**src/rtl/eeprom_pkg.sv**
```systemverilog
// Shared definitions for the 24LC04 command scheduler.
//   RSP_*   : response status codes returned on rsp_err
//   OP_*    : command type encodings for cmd_rw / eng_rw / rsp_rw
//   state_t : scheduler FSM states
//   cmd_t   : one 17-bit FIFO entry {rw, addr, wdata}
package eeprom_pkg;

  localparam logic [1:0] RSP_OK   = 2'b00;
  localparam logic [1:0] RSP_NACK = 2'b01;
  localparam logic [1:0] RSP_TMO  = 2'b10;

  localparam logic OP_WRITE = 1'b0;
  localparam logic OP_READ  = 1'b1;

  typedef enum logic [2:0] {
    ST_IDLE,
    ST_ISSUE,
    ST_WAIT_DONE,
    ST_RESP,
    ST_WR_WAIT
  } state_t;

  typedef struct packed {
    logic       rw;
    logic [7:0] addr;
    logic [7:0] wdata;
  } cmd_t;

endpackage

```
**src/rtl/eeprom_cmd_fifo.sv**
```systemverilog
// Synchronous command FIFO, first-word-fall-through head output.
//   clk, rst_n : clock, asynchronous active-low reset (empties the FIFO)
//   push       : write push_data when not full
//   push_data  : entry to store
//   pop        : drop the head entry when not empty
//   head       : current head entry (valid while empty=0)
//   full/empty : fill-level flags derived from the count register
module eeprom_cmd_fifo
  import eeprom_pkg::*;
#(
  parameter int DEPTH = 4
) (
  input  logic clk,
  input  logic rst_n,
  input  logic push,
  input  cmd_t push_data,
  input  logic pop,
  output cmd_t head,
  output logic full,
  output logic empty
);

  localparam int AW = $clog2(DEPTH);

  cmd_t           mem [DEPTH];
  logic [AW-1:0]  wr_ptr_reg;
  logic [AW-1:0]  rd_ptr_reg;
  logic [AW:0]    count_reg;
  logic           do_push;
  logic           do_pop;

  assign full    = (count_reg == (AW+1)'(DEPTH));
  assign empty   = (count_reg == '0);
  assign do_push = push & ~full;
  assign do_pop  = pop & ~empty;
  assign head    = mem[rd_ptr_reg];

  // Storage carries no reset so it can map onto plain RAM.
  always_ff @(posedge clk) begin
    if (do_push) mem[wr_ptr_reg] <= push_data;
  end

  // DEPTH is a power of two, so the pointers wrap by natural overflow.
  always_ff @(posedge clk or negedge rst_n) begin
    if (!rst_n) begin
      wr_ptr_reg <= '0;
      rd_ptr_reg <= '0;
      count_reg  <= '0;
    end else begin
      if (do_push) wr_ptr_reg <= wr_ptr_reg + 1'b1;
      if (do_pop)  rd_ptr_reg <= rd_ptr_reg + 1'b1;
      case ({do_push, do_pop})
        2'b10:   count_reg <= count_reg + 1'b1;
        2'b01:   count_reg <= count_reg - 1'b1;
        default: count_reg <= count_reg;
      endcase
    end
  end

endmodule

```
**src/rtl/eeprom_cmd_sched.sv**
```systemverilog
// Command scheduler in front of the I2C 24LC04 byte engine.
// Buffers host byte-write / random-read commands, issues them one at a
// time over a level req / pulse done handshake, waits tWR after every
// acknowledged write, aborts a transaction that runs past TIMEOUT_CYC and
// returns exactly one response per command.
//   cmd_*  : host command stream (valid/ready)
//   rsp_*  : host response stream (valid held until ready)
//   eng_*  : I2C engine request / completion
//   busy   : FSM active or commands still queued
module eeprom_cmd_sched
  import eeprom_pkg::*;
#(
  parameter int CLK_FRQ     = 50000000,
  parameter int TWR_US      = 5000,
  parameter int FIFO_DEPTH  = 4,
  parameter int TIMEOUT_CYC = 200000
) (
  input  logic       clk,
  input  logic       rst_n,
  input  logic       cmd_valid,
  output logic       cmd_ready,
  input  logic       cmd_rw,
  input  logic [7:0] cmd_addr,
  input  logic [7:0] cmd_wdata,
  output logic       rsp_valid,
  input  logic       rsp_ready,
  output logic       rsp_rw,
  output logic [7:0] rsp_data,
  output logic [1:0] rsp_err,
  output logic       eng_req,
  output logic       eng_rw,
  output logic [7:0] eng_addr,
  output logic [7:0] eng_wdata,
  input  logic       eng_done,
  input  logic       eng_nack,
  input  logic [7:0] eng_rdata,
  output logic       busy
);

  localparam int TWR_CYC = (CLK_FRQ / 1000000) * TWR_US;
  localparam int TMO_W   = (TIMEOUT_CYC > 2) ? $clog2(TIMEOUT_CYC) : 1;
  localparam int TWR_W   = (TWR_CYC > 2) ? $clog2(TWR_CYC) : 1;
  localparam logic [TMO_W-1:0] TMO_LAST = TMO_W'(TIMEOUT_CYC - 1);
  localparam logic [TWR_W-1:0] TWR_LAST = TWR_W'(TWR_CYC - 1);

  state_t            state_reg, state_next;
  logic [TMO_W-1:0]  tmo_cnt_reg;
  logic [TWR_W-1:0]  twr_cnt_reg;
  logic              eng_req_reg;
  cmd_t              eng_cmd_reg;
  logic              rsp_valid_reg;
  logic              rsp_rw_reg;
  logic [7:0]        rsp_data_reg;
  logic [1:0]        rsp_err_reg;

  logic              fifo_full, fifo_empty, fifo_pop;
  cmd_t              fifo_head, fifo_in;

  assign fifo_in = '{rw: cmd_rw, addr: cmd_addr, wdata: cmd_wdata};

  eeprom_cmd_fifo #(.DEPTH(FIFO_DEPTH)) u_fifo (
    .clk       (clk),
    .rst_n     (rst_n),
    .push      (cmd_valid),
    .push_data (fifo_in),
    .pop       (fifo_pop),
    .head      (fifo_head),
    .full      (fifo_full),
    .empty     (fifo_empty)
  );

  assign cmd_ready = ~fifo_full;
  assign busy      = (state_reg != ST_IDLE) | ~fifo_empty;
  assign eng_req   = eng_req_reg;
  assign eng_rw    = eng_cmd_reg.rw;
  assign eng_addr  = eng_cmd_reg.addr;
  assign eng_wdata = eng_cmd_reg.wdata;
  assign rsp_valid = rsp_valid_reg;
  assign rsp_rw    = rsp_rw_reg;
  assign rsp_data  = rsp_data_reg;
  assign rsp_err   = rsp_err_reg;

  always_ff @(posedge clk or negedge rst_n) begin
    if (!rst_n) state_reg <= ST_IDLE;
    else        state_reg <= state_next;
  end

  always_comb begin
    state_next = state_reg;
    fifo_pop   = 1'b0;
    case (state_reg)
      ST_IDLE: begin
        if (!fifo_empty) begin
          fifo_pop   = 1'b1;
          state_next = ST_ISSUE;
        end
      end
      ST_ISSUE:     state_next = ST_WAIT_DONE;
      // eng_done and the timeout both leave for RESP; the datapath
      // gives eng_done priority when they coincide.
      ST_WAIT_DONE: if (eng_done || (tmo_cnt_reg == TMO_LAST)) state_next = ST_RESP;
      ST_RESP: begin
        if (rsp_ready) begin
          if ((rsp_rw_reg == OP_WRITE) && (rsp_err_reg == RSP_OK)) state_next = ST_WR_WAIT;
          else                                                      state_next = ST_IDLE;
        end
      end
      ST_WR_WAIT:   if (twr_cnt_reg == TWR_LAST) state_next = ST_IDLE;
      default:      state_next = ST_IDLE;
    endcase
  end

  always_ff @(posedge clk or negedge rst_n) begin
    if (!rst_n) begin
      eng_req_reg   <= 1'b0;
      eng_cmd_reg   <= '0;
      tmo_cnt_reg   <= '0;
      twr_cnt_reg   <= '0;
      rsp_valid_reg <= 1'b0;
      rsp_rw_reg    <= 1'b0;
      rsp_data_reg  <= 8'h00;
      rsp_err_reg   <= RSP_OK;
    end else begin
      case (state_reg)
        ST_IDLE: if (fifo_pop) eng_cmd_reg <= fifo_head;
        ST_ISSUE: begin
          eng_req_reg <= 1'b1;
          tmo_cnt_reg <= '0;
        end
        ST_WAIT_DONE: begin
          if (eng_done) begin
            eng_req_reg   <= 1'b0;
            rsp_valid_reg <= 1'b1;
            rsp_rw_reg    <= eng_cmd_reg.rw;
            rsp_err_reg   <= eng_nack ? RSP_NACK : RSP_OK;
            rsp_data_reg  <= ((eng_cmd_reg.rw == OP_READ) && !eng_nack) ? eng_rdata : 8'h00;
          end else if (tmo_cnt_reg == TMO_LAST) begin
            eng_req_reg   <= 1'b0;
            rsp_valid_reg <= 1'b1;
            rsp_rw_reg    <= eng_cmd_reg.rw;
            rsp_err_reg   <= RSP_TMO;
            rsp_data_reg  <= 8'h00;
          end else begin
            tmo_cnt_reg <= tmo_cnt_reg + 1'b1;
          end
        end
        ST_RESP: begin
          if (rsp_ready) begin
            rsp_valid_reg <= 1'b0;
            twr_cnt_reg   <= '0;
          end
        end
        ST_WR_WAIT: if (twr_cnt_reg != TWR_LAST) twr_cnt_reg <= twr_cnt_reg + 1'b1;
        default: ;
      endcase
    end
  end

endmodule
```
**config.mk**
```make
export PLATFORM = asap7
export DESIGN_NAME = eeprom_cmd_sched
export DESIGN_NICKNAME = d
export VERILOG_FILES = /design/src/rtl/eeprom_pkg.sv /design/src/rtl/eeprom_cmd_fifo.sv /design/src/rtl/eeprom_cmd_sched.sv
export SDC_FILE = /design/constraint.sdc
export NUM_CORES = 1
export LEC_CHECK = 0
export BUFFER_PORTS_ARGS = -buffer_cell BUFx4_ASAP7_75t_R
export CAP_MARGIN = 20
export CORE_UTILIZATION = 38
export CORNER = WC
export DETAILED_ROUTE_END_ITERATION = 6
export PLACE_DENSITY = 0.67
export SYNTH_ARGS = -nofsm -noshare
export SYNTH_HDL_FRONTEND = slang
export SYNTH_SLANG_ARGS = --single-unit
export TNS_END_PERCENT = 10
```
**constraint.sdc**
```tcl
# times in ps, capacitances in fF
create_clock -name clk -period 440 [get_ports clk]
set_input_delay 0 -clock clk [delete_from_list [all_inputs] [get_ports clk]]
set_output_delay 0 -clock clk [all_outputs]
set_load 0.5 [all_outputs]
```
==> impl_metrics.json, run 1 <==
{
  "synth.top_cell.area_share_pct": 27.8,
  "cp.arrival_ps": 541,
  "grt_use_total_pct": 7.50,
  "io_pins": 63,
  "h-tree-depth": 4,
  "initial_core_util_pct": 38.9,
  "ys_seq_area_share_pct": 46.9,
  "post_drt_via_cell_ratio": 6.56,
  "crit_path_frequent_cell": "BUFx3",
  "synth_area_leaders": "DFFASRHQNx1 28%, DFFHQNx1 19%, AO21x1 9.2%, NOR2x1 7.1%, AND2x2 3.6%",
  "gr-max-usage-layer": "M2",
  "synth_area_per_cell_um2": 0.138,
  "r2r.worst_path.cells": 7,
  "fmax_ghz": 2.22,
  "cpMaxStageDelayCell": "DFFASRHQNx1",
  "netSwitchingFraction_pct": 33.6,
  "finalWirelength_mm": 2.07,
  "cp_cell_sequence": "BUFx3, OR4x1, BUFx3, OR5x1, NOR2x1, AND3x1, OA22x2",
  "clockBufferDepth": 2,
  "cts_tree": "built",
  "nNetsFinal": 1078,
  "num_rows": 60,
  "clk_pin_slew_ps": 26,
  "worst-slew-pin-transition_ps": 150,
  "syn_to_final_growth_pct": 29.8,
  "p_comb_share_pct": 42.8,
  "ys_top_cells_by_count": "109 x AO21x1, 84 x NOR2x1, 78 x INVx1, 76 x DFFASRHQNx1, 68 x DFFHQNx1",
  "outcome": "finished with violations",
  "violations": "setup timing",
  "r2r-start": "tmo_cnt_reg[3]",
  "grt_use_m4_pct": 2.08,
  "fill_cells": 1336,
  "place_area_um2": 119,
  "numClockSinks": 144,
  "synth.most_common_cell": "AO21x1",
  "pwr-share-seq_pct": 36.7,
  "crit_path_end": "tmo_cnt_reg[12]",
  "crit_type": "flip-flop to flip-flop",
  "crit_path_max_fanout": 5,
  "drt_iter0_markers": 162,
  "drv_cap": 0,
  "power_mw": 1.54,
  "hold_viol": 0,
  "ys.flop_type": "DFFASRHQNx1",
  "yosysUniqueCellTypes": 35,
  "setup_viol": 17,
  "wire_per_inst_um": 1.76,
  "drive_above_1_share_pct": 35.1,
  "grt_start_max_net_pins": 49,
  "gr-usage-m2_pct": 17.9,
  "use_m3_pct": 15.2,
  "vias": 7730,
  "die_h_um": 18.5,
  "worstSetupStartpoint": "tmo_cnt_reg[3]",
  "synth-seq-cells": 144,
  "design_area_um2": 135,
  "slew_viol_final": 0,
  "port_buffers": 62,
  "first_pass_iters": 4,
  "grt_pass1_vias": 7178,
  "dp_hpwl_mm": 1.34,
  "rsz0062_at_grt": "true",
  "antennaDiodeCount": 0,
  "largest_reg_flops": 68,
  "hold_slack_ps": 4.45,
  "p_per_area_nw_per_um2": 11400,
  "power_switching_uw": 517,
  "setup_ws_ps": -9.46,
  "grt_overflow_total": 0,
  "fin_crit_ps": 449,
  "endpoint_kind": "flip-flop",
  "core_um2": 267,
  "clkPwrFrac_pct": 20.4,
  "yosys.area.top_type": "DFFASRHQNx1",
  "r2r_slack_ps": -9,
  "ys_warn_count": 1,
  "hold_path_class": "input pin to flip-flop",
  "worstPathRequired_ps": 532,
  "syn_area_um2": 104,
  "max_slew_margin_pct": 53.1,
  "rr_endpoint": "tmo_cnt_reg[12]",
  "drc": 0,
  "synth_cells": 752,
  "p_int_mw": 1.02,
  "ant_nets": 0,
  "synthArstFlopShare_pct": 52.8,
  "finalSetupTns_ps": -70.0,
  "dieArea_um2": 343,
  "grt_pass1_wl_mm": 3.42,
  "chipWidth_um": 18.5,
  "cts_buffers": 17,
  "pre_cts_slack_ps": -11.7,
  "peakVddDrop_mv": 4.67,
  "clock_skew_ps": 9.19,
  "finalCritPeriodShare_pct": 102,
  "critPathMaxStageDelay_ps": 95,
  "place_congestion": 0.543,
  "insertion_delay_ps": 124,
  "cts_root_buf": "BUFx4",
  "cp-start-kind": "flip-flop",
  "leakagePower_nw": 1480
}
worst max-delay path: cells and delay by family, from the launching register on:
| family | cells | cell delay, ps |
|---|---|---|
| flops | 1 | 95 |
| compound gates | 1 | 33 |
| buf+inv | 2 | 80 |
| simple gates | 4 | 211 |
kinds of logic (layout without fill, tap and decap cells):
family / after synthesis / in the layout / synth area share [%]
AO/OA/AOI/OAI: 212 / 212 / 22.1
XOR/XNOR: 7 / 7 / 1.08
AND/OR/NAND/NOR: 260 / 260 / 23.0
other: 1 / 76 / 0.0422
buffers and inverters: 128 / 360 / 6.88
flip-flops: 144 / 144 / 46.9
how the worst min path moves through the flow:
stage	start	endpoint	cells after the start
floorplan	rst_n	eng_addr[0]	0
CTS	cmd_addr[5]	u_fifo.mem[3][13]	5
global placement	rsp_ready	state_reg[1]	2
finish	cmd_addr[1]	u_fifo.mem[1][9]	5
global route	cmd_wdata[7]	u_fifo.mem[0][7]	5
detailed placement	rsp_ready	state_reg[1]	2
what timing repair did:
action,in CTS,in global routing
hold buffers,111,5
setup buffers,2,0
endpoints found under the setup margin,17,48
gates cloned,0,0
pin swaps,2,6
endpoints found under the hold margin,140,9
metal layers:
| metal | part of all wire [%] | wire [um] |
|---|---|---|
| M4 | 6.9 | 143 |
| M7 | 0 | 0 |
| M2 | 42 | 861 |
| M6 | 0 | 0 |
| M5 | 1.4 | 30 |
| M3 | 50 | 1040 |
cell type report:
type | instances | area (um2) | area share (%)
sequential | 144 | 48.6 | 36.1
multi-input combinational | 479 | 48.1 | 35.7
timing repair buffer | 251 | 21.3 | 15.8
clock buffer | 21 | 4.56 | 3.39
tap | 120 | 3.50 | 2.60
inverter | 78 | 3.43 | 2.54
tie | 76 | 3.32 | 2.47
clock inverter | 10 | 1.87 | 1.39
metrics by stage:
stage | instances | utilization, %
4_1_cts | 1174 | 50.2
5_1_grt | 1179 | 50.5
6_report | 1179 | 50.5
3_5_place_dp | 1030 | 44.7
2_1_floorplan | 827 | -
3_3_place_gp | 1030 | 44.7
power by group through the flow:
stage / clock (mW) / combinational, mW / sequential [mW]
after floorplan: 0 / 0.493 / 0.559
after global placement: 0 / 0.611 / 0.573
after detailed placement: 0 / 0.616 / 0.573
after CTS: 0.318 / 0.656 / 0.565
after global routing: 0.329 / 0.696 / 0.573
final: 0.314 / 0.659 / 0.565
cells in the final DEF (no fill, tap or decap), types with 4 or more instances in the layout:
master and instances:
BUFx4 63, OA21x2 8, OR4x1 14, OR5x1 6
OR2x2 5, AO32x1 4, NAND2x1 27, DFFASRHQNx1 76
OR3x1 28, DFFHQNx1 68, NOR3x1 4, AND4x1 20
NOR2x1 83, AO221x1 14, AO21x1 109, AND5x1 4
BUFx6f 9, AND3x1 24, BUFx10 18, AOI21x1 22
AOI211x1 4, BUFx3 11, BUFx2 165, OAI21x1 24
INVx1 77, OA211x2 13, XNOR2x2 5, TIEHIx1 76
AND2x2 42
No activity file was read; power rests on OpenSTA's default activity.
==> run 2, diff against run 1 <==
--- a/config.mk
+++ b/config.mk
@@ -7,6 +7,7 @@
 export LEC_CHECK = 0
 export BUFFER_PORTS_ARGS = -buffer_cell BUFx4_ASAP7_75t_R
 export CAP_MARGIN = 20
+export CORE_ASPECT_RATIO = 1.4
 export CORE_UTILIZATION = 38
 export CORNER = WC
 export DETAILED_ROUTE_END_ITERATION = 6
==> impl_metrics.json, run 2 (synthesized netlist as in run 1, its figures left out) <==
{
  "rsz0062_at_grt": "true",
  "clock_skew_ps": 8.04,
  "port_buffers": 62,
  "grt_use_total_pct": 7.60,
  "hold_viol": 0,
  "numClockSinks": 144,
  "crit_path_max_fanout": 17,
  "io_pins": 63,
  "cts_root_buf": "BUFx4",
  "r2r-start": "tmo_cnt_reg[3]",
  "initial_core_util_pct": 38.3,
  "cp-start-kind": "flip-flop",
  "violations": "setup timing",
  "drv_cap": 0,
  "cts_buffers": 17,
  "insertion_delay_ps": 125,
  "num_rows": 72,
  "slew_viol_final": 0,
  "setup_viol": 6,
  "syn_to_final_growth_pct": 30.6,
  "post_drt_via_cell_ratio": 6.26,
  "crit_type": "flip-flop to flip-flop",
  "core_um2": 271,
  "peakVddDrop_mv": 3.80,
  "fmax_ghz": 2.26,
  "min-delay-start": "cmd_addr[7]",
  "hold_path_class": "input pin to flip-flop",
  "p_per_area_nw_per_um2": 11600,
  "setup_ws_ps": -2.77,
  "h-tree-depth": 4,
  "finalWirelength_mm": 2.10,
  "drive_above_1_share_pct": 35.4,
  "cts_tree": "built",
  "grt_overflow_total": 0,
  "first_pass_iters": 6,
  "antennaDiodeCount": 0,
  "die_h_um": 21.6,
  "worstPathRequired_ps": 530,
  "nNetsFinal": 1080,
  "crit_path_frequent_cell": "OR5x1",
  "design_area_um2": 136,
  "endpoint_kind": "flip-flop",
  "leakagePower_nw": 1520,
  "drc": 0,
  "ant_nets": 0,
  "worstSetupStartpoint": "tmo_cnt_reg[3]",
  "worst-slew-pin-transition_ps": 169,
  "vias": 7550,
  "cpMaxStageDelayCell": "DFFASRHQNx1",
  "finalCritPeriodShare_pct": 101,
  "hold_slack_ps": 5.83,
  "wire_per_inst_um": 1.74,
  "largest_reg_flops": 68,
  "clockBufferDepth": 2,
  "place_area_um2": 119,
  "clk_pin_slew_ps": 23,
  "dieArea_um2": 344,
  "grt_start_max_net_pins": 43,
  "outcome": "finished with violations",
  "chipWidth_um": 16.0,
  "cp_cell_sequence": "OR5x1, OR5x1, OA31x2, OAI21x1, BUFx6f, AO221x1",
  "dp_hpwl_mm": 1.39,
  "cp.arrival_ps": 532,
  "fill_cells": 1321,
  "grt_pass1_vias": 7272,
  "grt_pass1_wl_mm": 3.42,
  "mostFrequentLayoutCell": "BUFx2",
  "critPathMaxStageDelay_ps": 93,
  "fin_crit_ps": 443,
  "drt_iter0_markers": 163,
  "max_slew_margin_pct": 47.3,
  "place_congestion": 0.541,
  "mostFrequentLayoutCells": "166 x BUFx2, 109 x AO21x1, 83 x NOR2x1"
}
## run 2: cell types whose count changed in the layout (fill, tap and decap cells not counted), moves of 2 or more
cell	previous run	this run
BUFx6f	9	11
BUFx8	2	0
CKINVDCx5p33	3	0
BUFx5	1	3
BUFx24	2	4
## run 2: path summary, 6_finish.rpt
path	to	slack [ps]	cells after the start
worst max register to register	tmo_cnt_reg[1]	-3	6
min in group asynchronous	tmo_cnt_reg[10]	16	6
worst min-delay path	u_fifo.mem[3][15]	6	5
max in group asynchronous	eng_addr[3]	372	6
worst min register to register	rsp_valid	84	1
worst max-delay path	tmo_cnt_reg[1]	-3	6
## run 2: layout make-up
type | instances | area (um2) | share of cell area [%]
repair buffers | 253 | 21.4 | 15.8
well taps | 144 | 4.20 | 3.10
clock inverters | 6 | 0.569 | 0.419
multi-input cells | 479 | 48.1 | 35.5
tie cells | 76 | 3.32 | 2.45
flip-flops and latches | 144 | 48.6 | 35.9
clock buffers | 26 | 5.92 | 4.37
inverters | 78 | 3.43 | 2.53
## run 2: stage by stage
step                total power, mW  setup slack (ps)  utilization [%]  TNS (ps)  cells
floorplan                      1.05             -64.3                -     -1388    827
global placement               1.18             -6.82             44.1     -15.9   1048
detailed placement             1.19             -7.02             44.1     -22.7   1048
CTS                            1.58             -5.76             49.6     -21.8   1194
global route                   1.64             -15.6             50.1      -241   1206
finish                         1.58             -2.77             50.1     -8.06   1206
## run 2: routing by layer
| metal | global-route usage (%) | routed length (um) | vias to the layer above | share of wire (%) |
|---|---|---|---|---|
| M2 | 15.9 | 791 | 4128 | 38 |
| M6 | 0 | 0 | 0 | 0 |
| M1 | - | - | 3087 | - |
| M4 | 1.95 | 127 | 48 | 6.0 |
| M5 | 1.92 | 47 | 0 | 2.2 |
| M7 | 0 | 0 | - | 0 |
| M3 | 17.0 | 1130 | 287 | 54 |
## run 2: what timing repair did
item                       CTS  global route
setup endpoints to repair   14            37
setup buffers                3             5
pin swaps                    5             6
hold buffers               111             7
hold endpoints to repair   167            16
## run 2: where the power goes
group | leakage, nW | switching (mW) | total, mW | internal, mW
combinational | 1020 | 0.300 | 0.659 | 0.358
sequential | 364 | 0.0848 | 0.563 | 0.477
clock | 134 | 0.126 | 0.356 | 0.230
total | 1520 | 0.511 | 1.58 | 1.07
## run 2: critical path: cells and delay by family (launching register included)
kind | cells | cell delay, ps
AOI/OAI and AO/OA | 3 | 116
buffers and inverters | 1 | 41
DFF | 1 | 93
and+or+nand+nor | 2 | 158
==> run 3, diff against run 2 <==
==> constraint.sdc (replaced) <==
# times in ps, capacitances in fF
create_clock -name clk -period 440 [get_ports clk]
set_input_delay 44 -clock clk [delete_from_list [all_inputs] [get_ports clk]]
set_output_delay 44 -clock clk [all_outputs]
set_load 0.5 [all_outputs]
==> impl_metrics.json, run 3 (synthesized netlist as in run 1, its figures left out) <==
{
  "fmax_ghz": 2.22,
  "fill_cells": 1351,
  "finalWirelength_mm": 2.08,
  "grt_start_max_net_pins": 43,
  "clockBufferDepth": 2,
  "multi_input_area_um2": 48.3,
  "violations": "setup timing",
  "antennaDiodeCount": 0,
  "drc": 0,
  "hold_viol": 0,
  "nNetsFinal": 1024,
  "crit_type": "flip-flop to flip-flop",
  "max_slew_margin_pct": 46.8,
  "setup_ws_ps": -10.7,
  "cts_buffers": 17,
  "dp_hpwl_mm": 1.42,
  "vias": 7475,
  "r2r_slack_ps": -11,
  "drt_iter0_markers": 127,
  "io_pins": 63,
  "numClockSinks": 144,
  "register_area_um2": 48.6,
  "largest_reg_flops": 68,
  "grt_use_total_pct": 7.45,
  "drv_cap": 0,
  "port_buffers": 62,
  "syn_to_final_growth_pct": 27.7,
  "post_drt_via_cell_ratio": 6.50,
  "mostFrequentLayoutCells": "109 x AO21x1, 109 x BUFx2, 83 x NOR2x1",
  "pre_cts_slack_ps": -26.7,
  "insertion_delay_ps": 125,
  "finalCoreUtilization_pct": 48.9,
  "finalCritPeriodShare_pct": 102,
  "grt_pass1_wl_mm": 3.34,
  "cp-start-kind": "flip-flop",
  "fin_cells": 1150,
  "hold_path_class": "input pin to flip-flop",
  "cp.arrival_ps": 541,
  "cts_tree": "built",
  "crit_path_max_fanout": 17,
  "first_pass_iters": 3,
  "endpoint_kind": "flip-flop",
  "clk_pin_slew_ps": 24,
  "worstPathRequired_ps": 531,
  "place_congestion": 0.560,
  "p_per_area_nw_per_um2": 11900,
  "dp.cells": 1049,
  "grt_overflow_total": 0,
  "drive_above_1_share_pct": 31.9,
  "peakVddDrop_mv": 3.53,
  "wire_per_inst_um": 1.81,
  "initial_core_util_pct": 38.3,
  "slew_viol_final": 0,
  "rsz0062_at_grt": "true",
  "finalSetupTns_ps": -138,
  "h-tree-depth": 4,
  "cts_root_buf": "BUFx4",
  "grt_pass1_vias": 7054,
  "num_rows": 72,
  "chipWidth_um": 16.0,
  "clock_skew_ps": 8.84,
  "hold_slack_ps": 6.66,
  "leakagePower_nw": 1470,
  "worst-slew-pin-transition_ps": 170,
  "outcome": "finished with violations",
  "dieArea_um2": 344,
  "fin_crit_ps": 451,
  "core_um2": 271,
  "ant_nets": 0,
  "setup_viol": 22,
  "die_h_um": 21.6
}
run 3: cell count changes in the layout (fill, tap and decap cells not counted):
cell / change
BUFx24: +1
INVx6: -1
NOR3x1: -1
NOR3x2: +1
INVx3: -3
BUFx2: -57
BUFx10: -1
BUFx3: -3
CKINVDCx5p33: +2
BUFx6f: +3
INVx5: +3
run 3: per-stage QoR:
step / power (mW) / instance area [um2]
2_1_floorplan: 1.05 / 107
3_3_place_gp: 1.18 / 120
3_5_place_dp: 1.19 / 120
4_1_cts: 1.57 / 132
5_1_grt: 1.63 / 133
6_report: 1.57 / 133
run 3: worst paths after layout:
check                                     from         endpoint  cells past startpoint
min in group asynchronous                rst_n   tmo_cnt_reg[5]                      5
worst max register to register  tmo_cnt_reg[4]  tmo_cnt_reg[10]                      6
worst min-delay path              eng_rdata[3]      rsp_data[3]                      4
worst min register to register       rsp_valid        rsp_valid                      1
worst max-delay path            tmo_cnt_reg[4]  tmo_cnt_reg[10]                      6
max in group asynchronous                rst_n   twr_cnt_reg[1]                      5
run 3: layout make-up:
class,count,area share [%]
tie,76,2.51
sequential,144,36.7
inverter,78,2.58
timing repair buffer,197,13.2
clock buffer,25,4.55
multi-input combinational,479,36.4
tap,144,3.17
clock inverter,7,0.891
run 3: where the power goes:
part / internal (mW) / total [mW] / leakage, nW / switching, mW
registers: 0.477 / 0.562 / 364 / 0.0847
logic: 0.342 / 0.641 / 962 / 0.298
clock network: 0.240 / 0.370 / 142 / 0.131
run 3: critical path, cell delays in order (launching register included):
cell         delay (ps)
DFFASRHQNx1          94
OR5x1                82
OR5x1                80
OA31x2               48
OAI21x1              23
BUFx6f               40
AO221x1              45
run 3: what timing repair did:
| item | 4_1_cts | 5_1_grt |
|---|---|---|
| endpoints found under the hold margin | 123 | 5 |
| hold buffers | 53 | 5 |
| setup endpoints to repair | 29 | 31 |
| gates cloned | 0 | 0 |
| setup buffers | 5 | 6 |
| pin swaps | 5 | 6 |
run 3: metal layers:
layer / wire, um / global-route usage, % / vias up
M7: 0 / 0 / -
M6: 0 / 0 / 0
M5: 39 / 1.79 / 0
M4: 129 / 2.02 / 52
M3: 1130 / 16.8 / 295
M2: 788 / 15.4 / 4154
M1: - / - / 2974
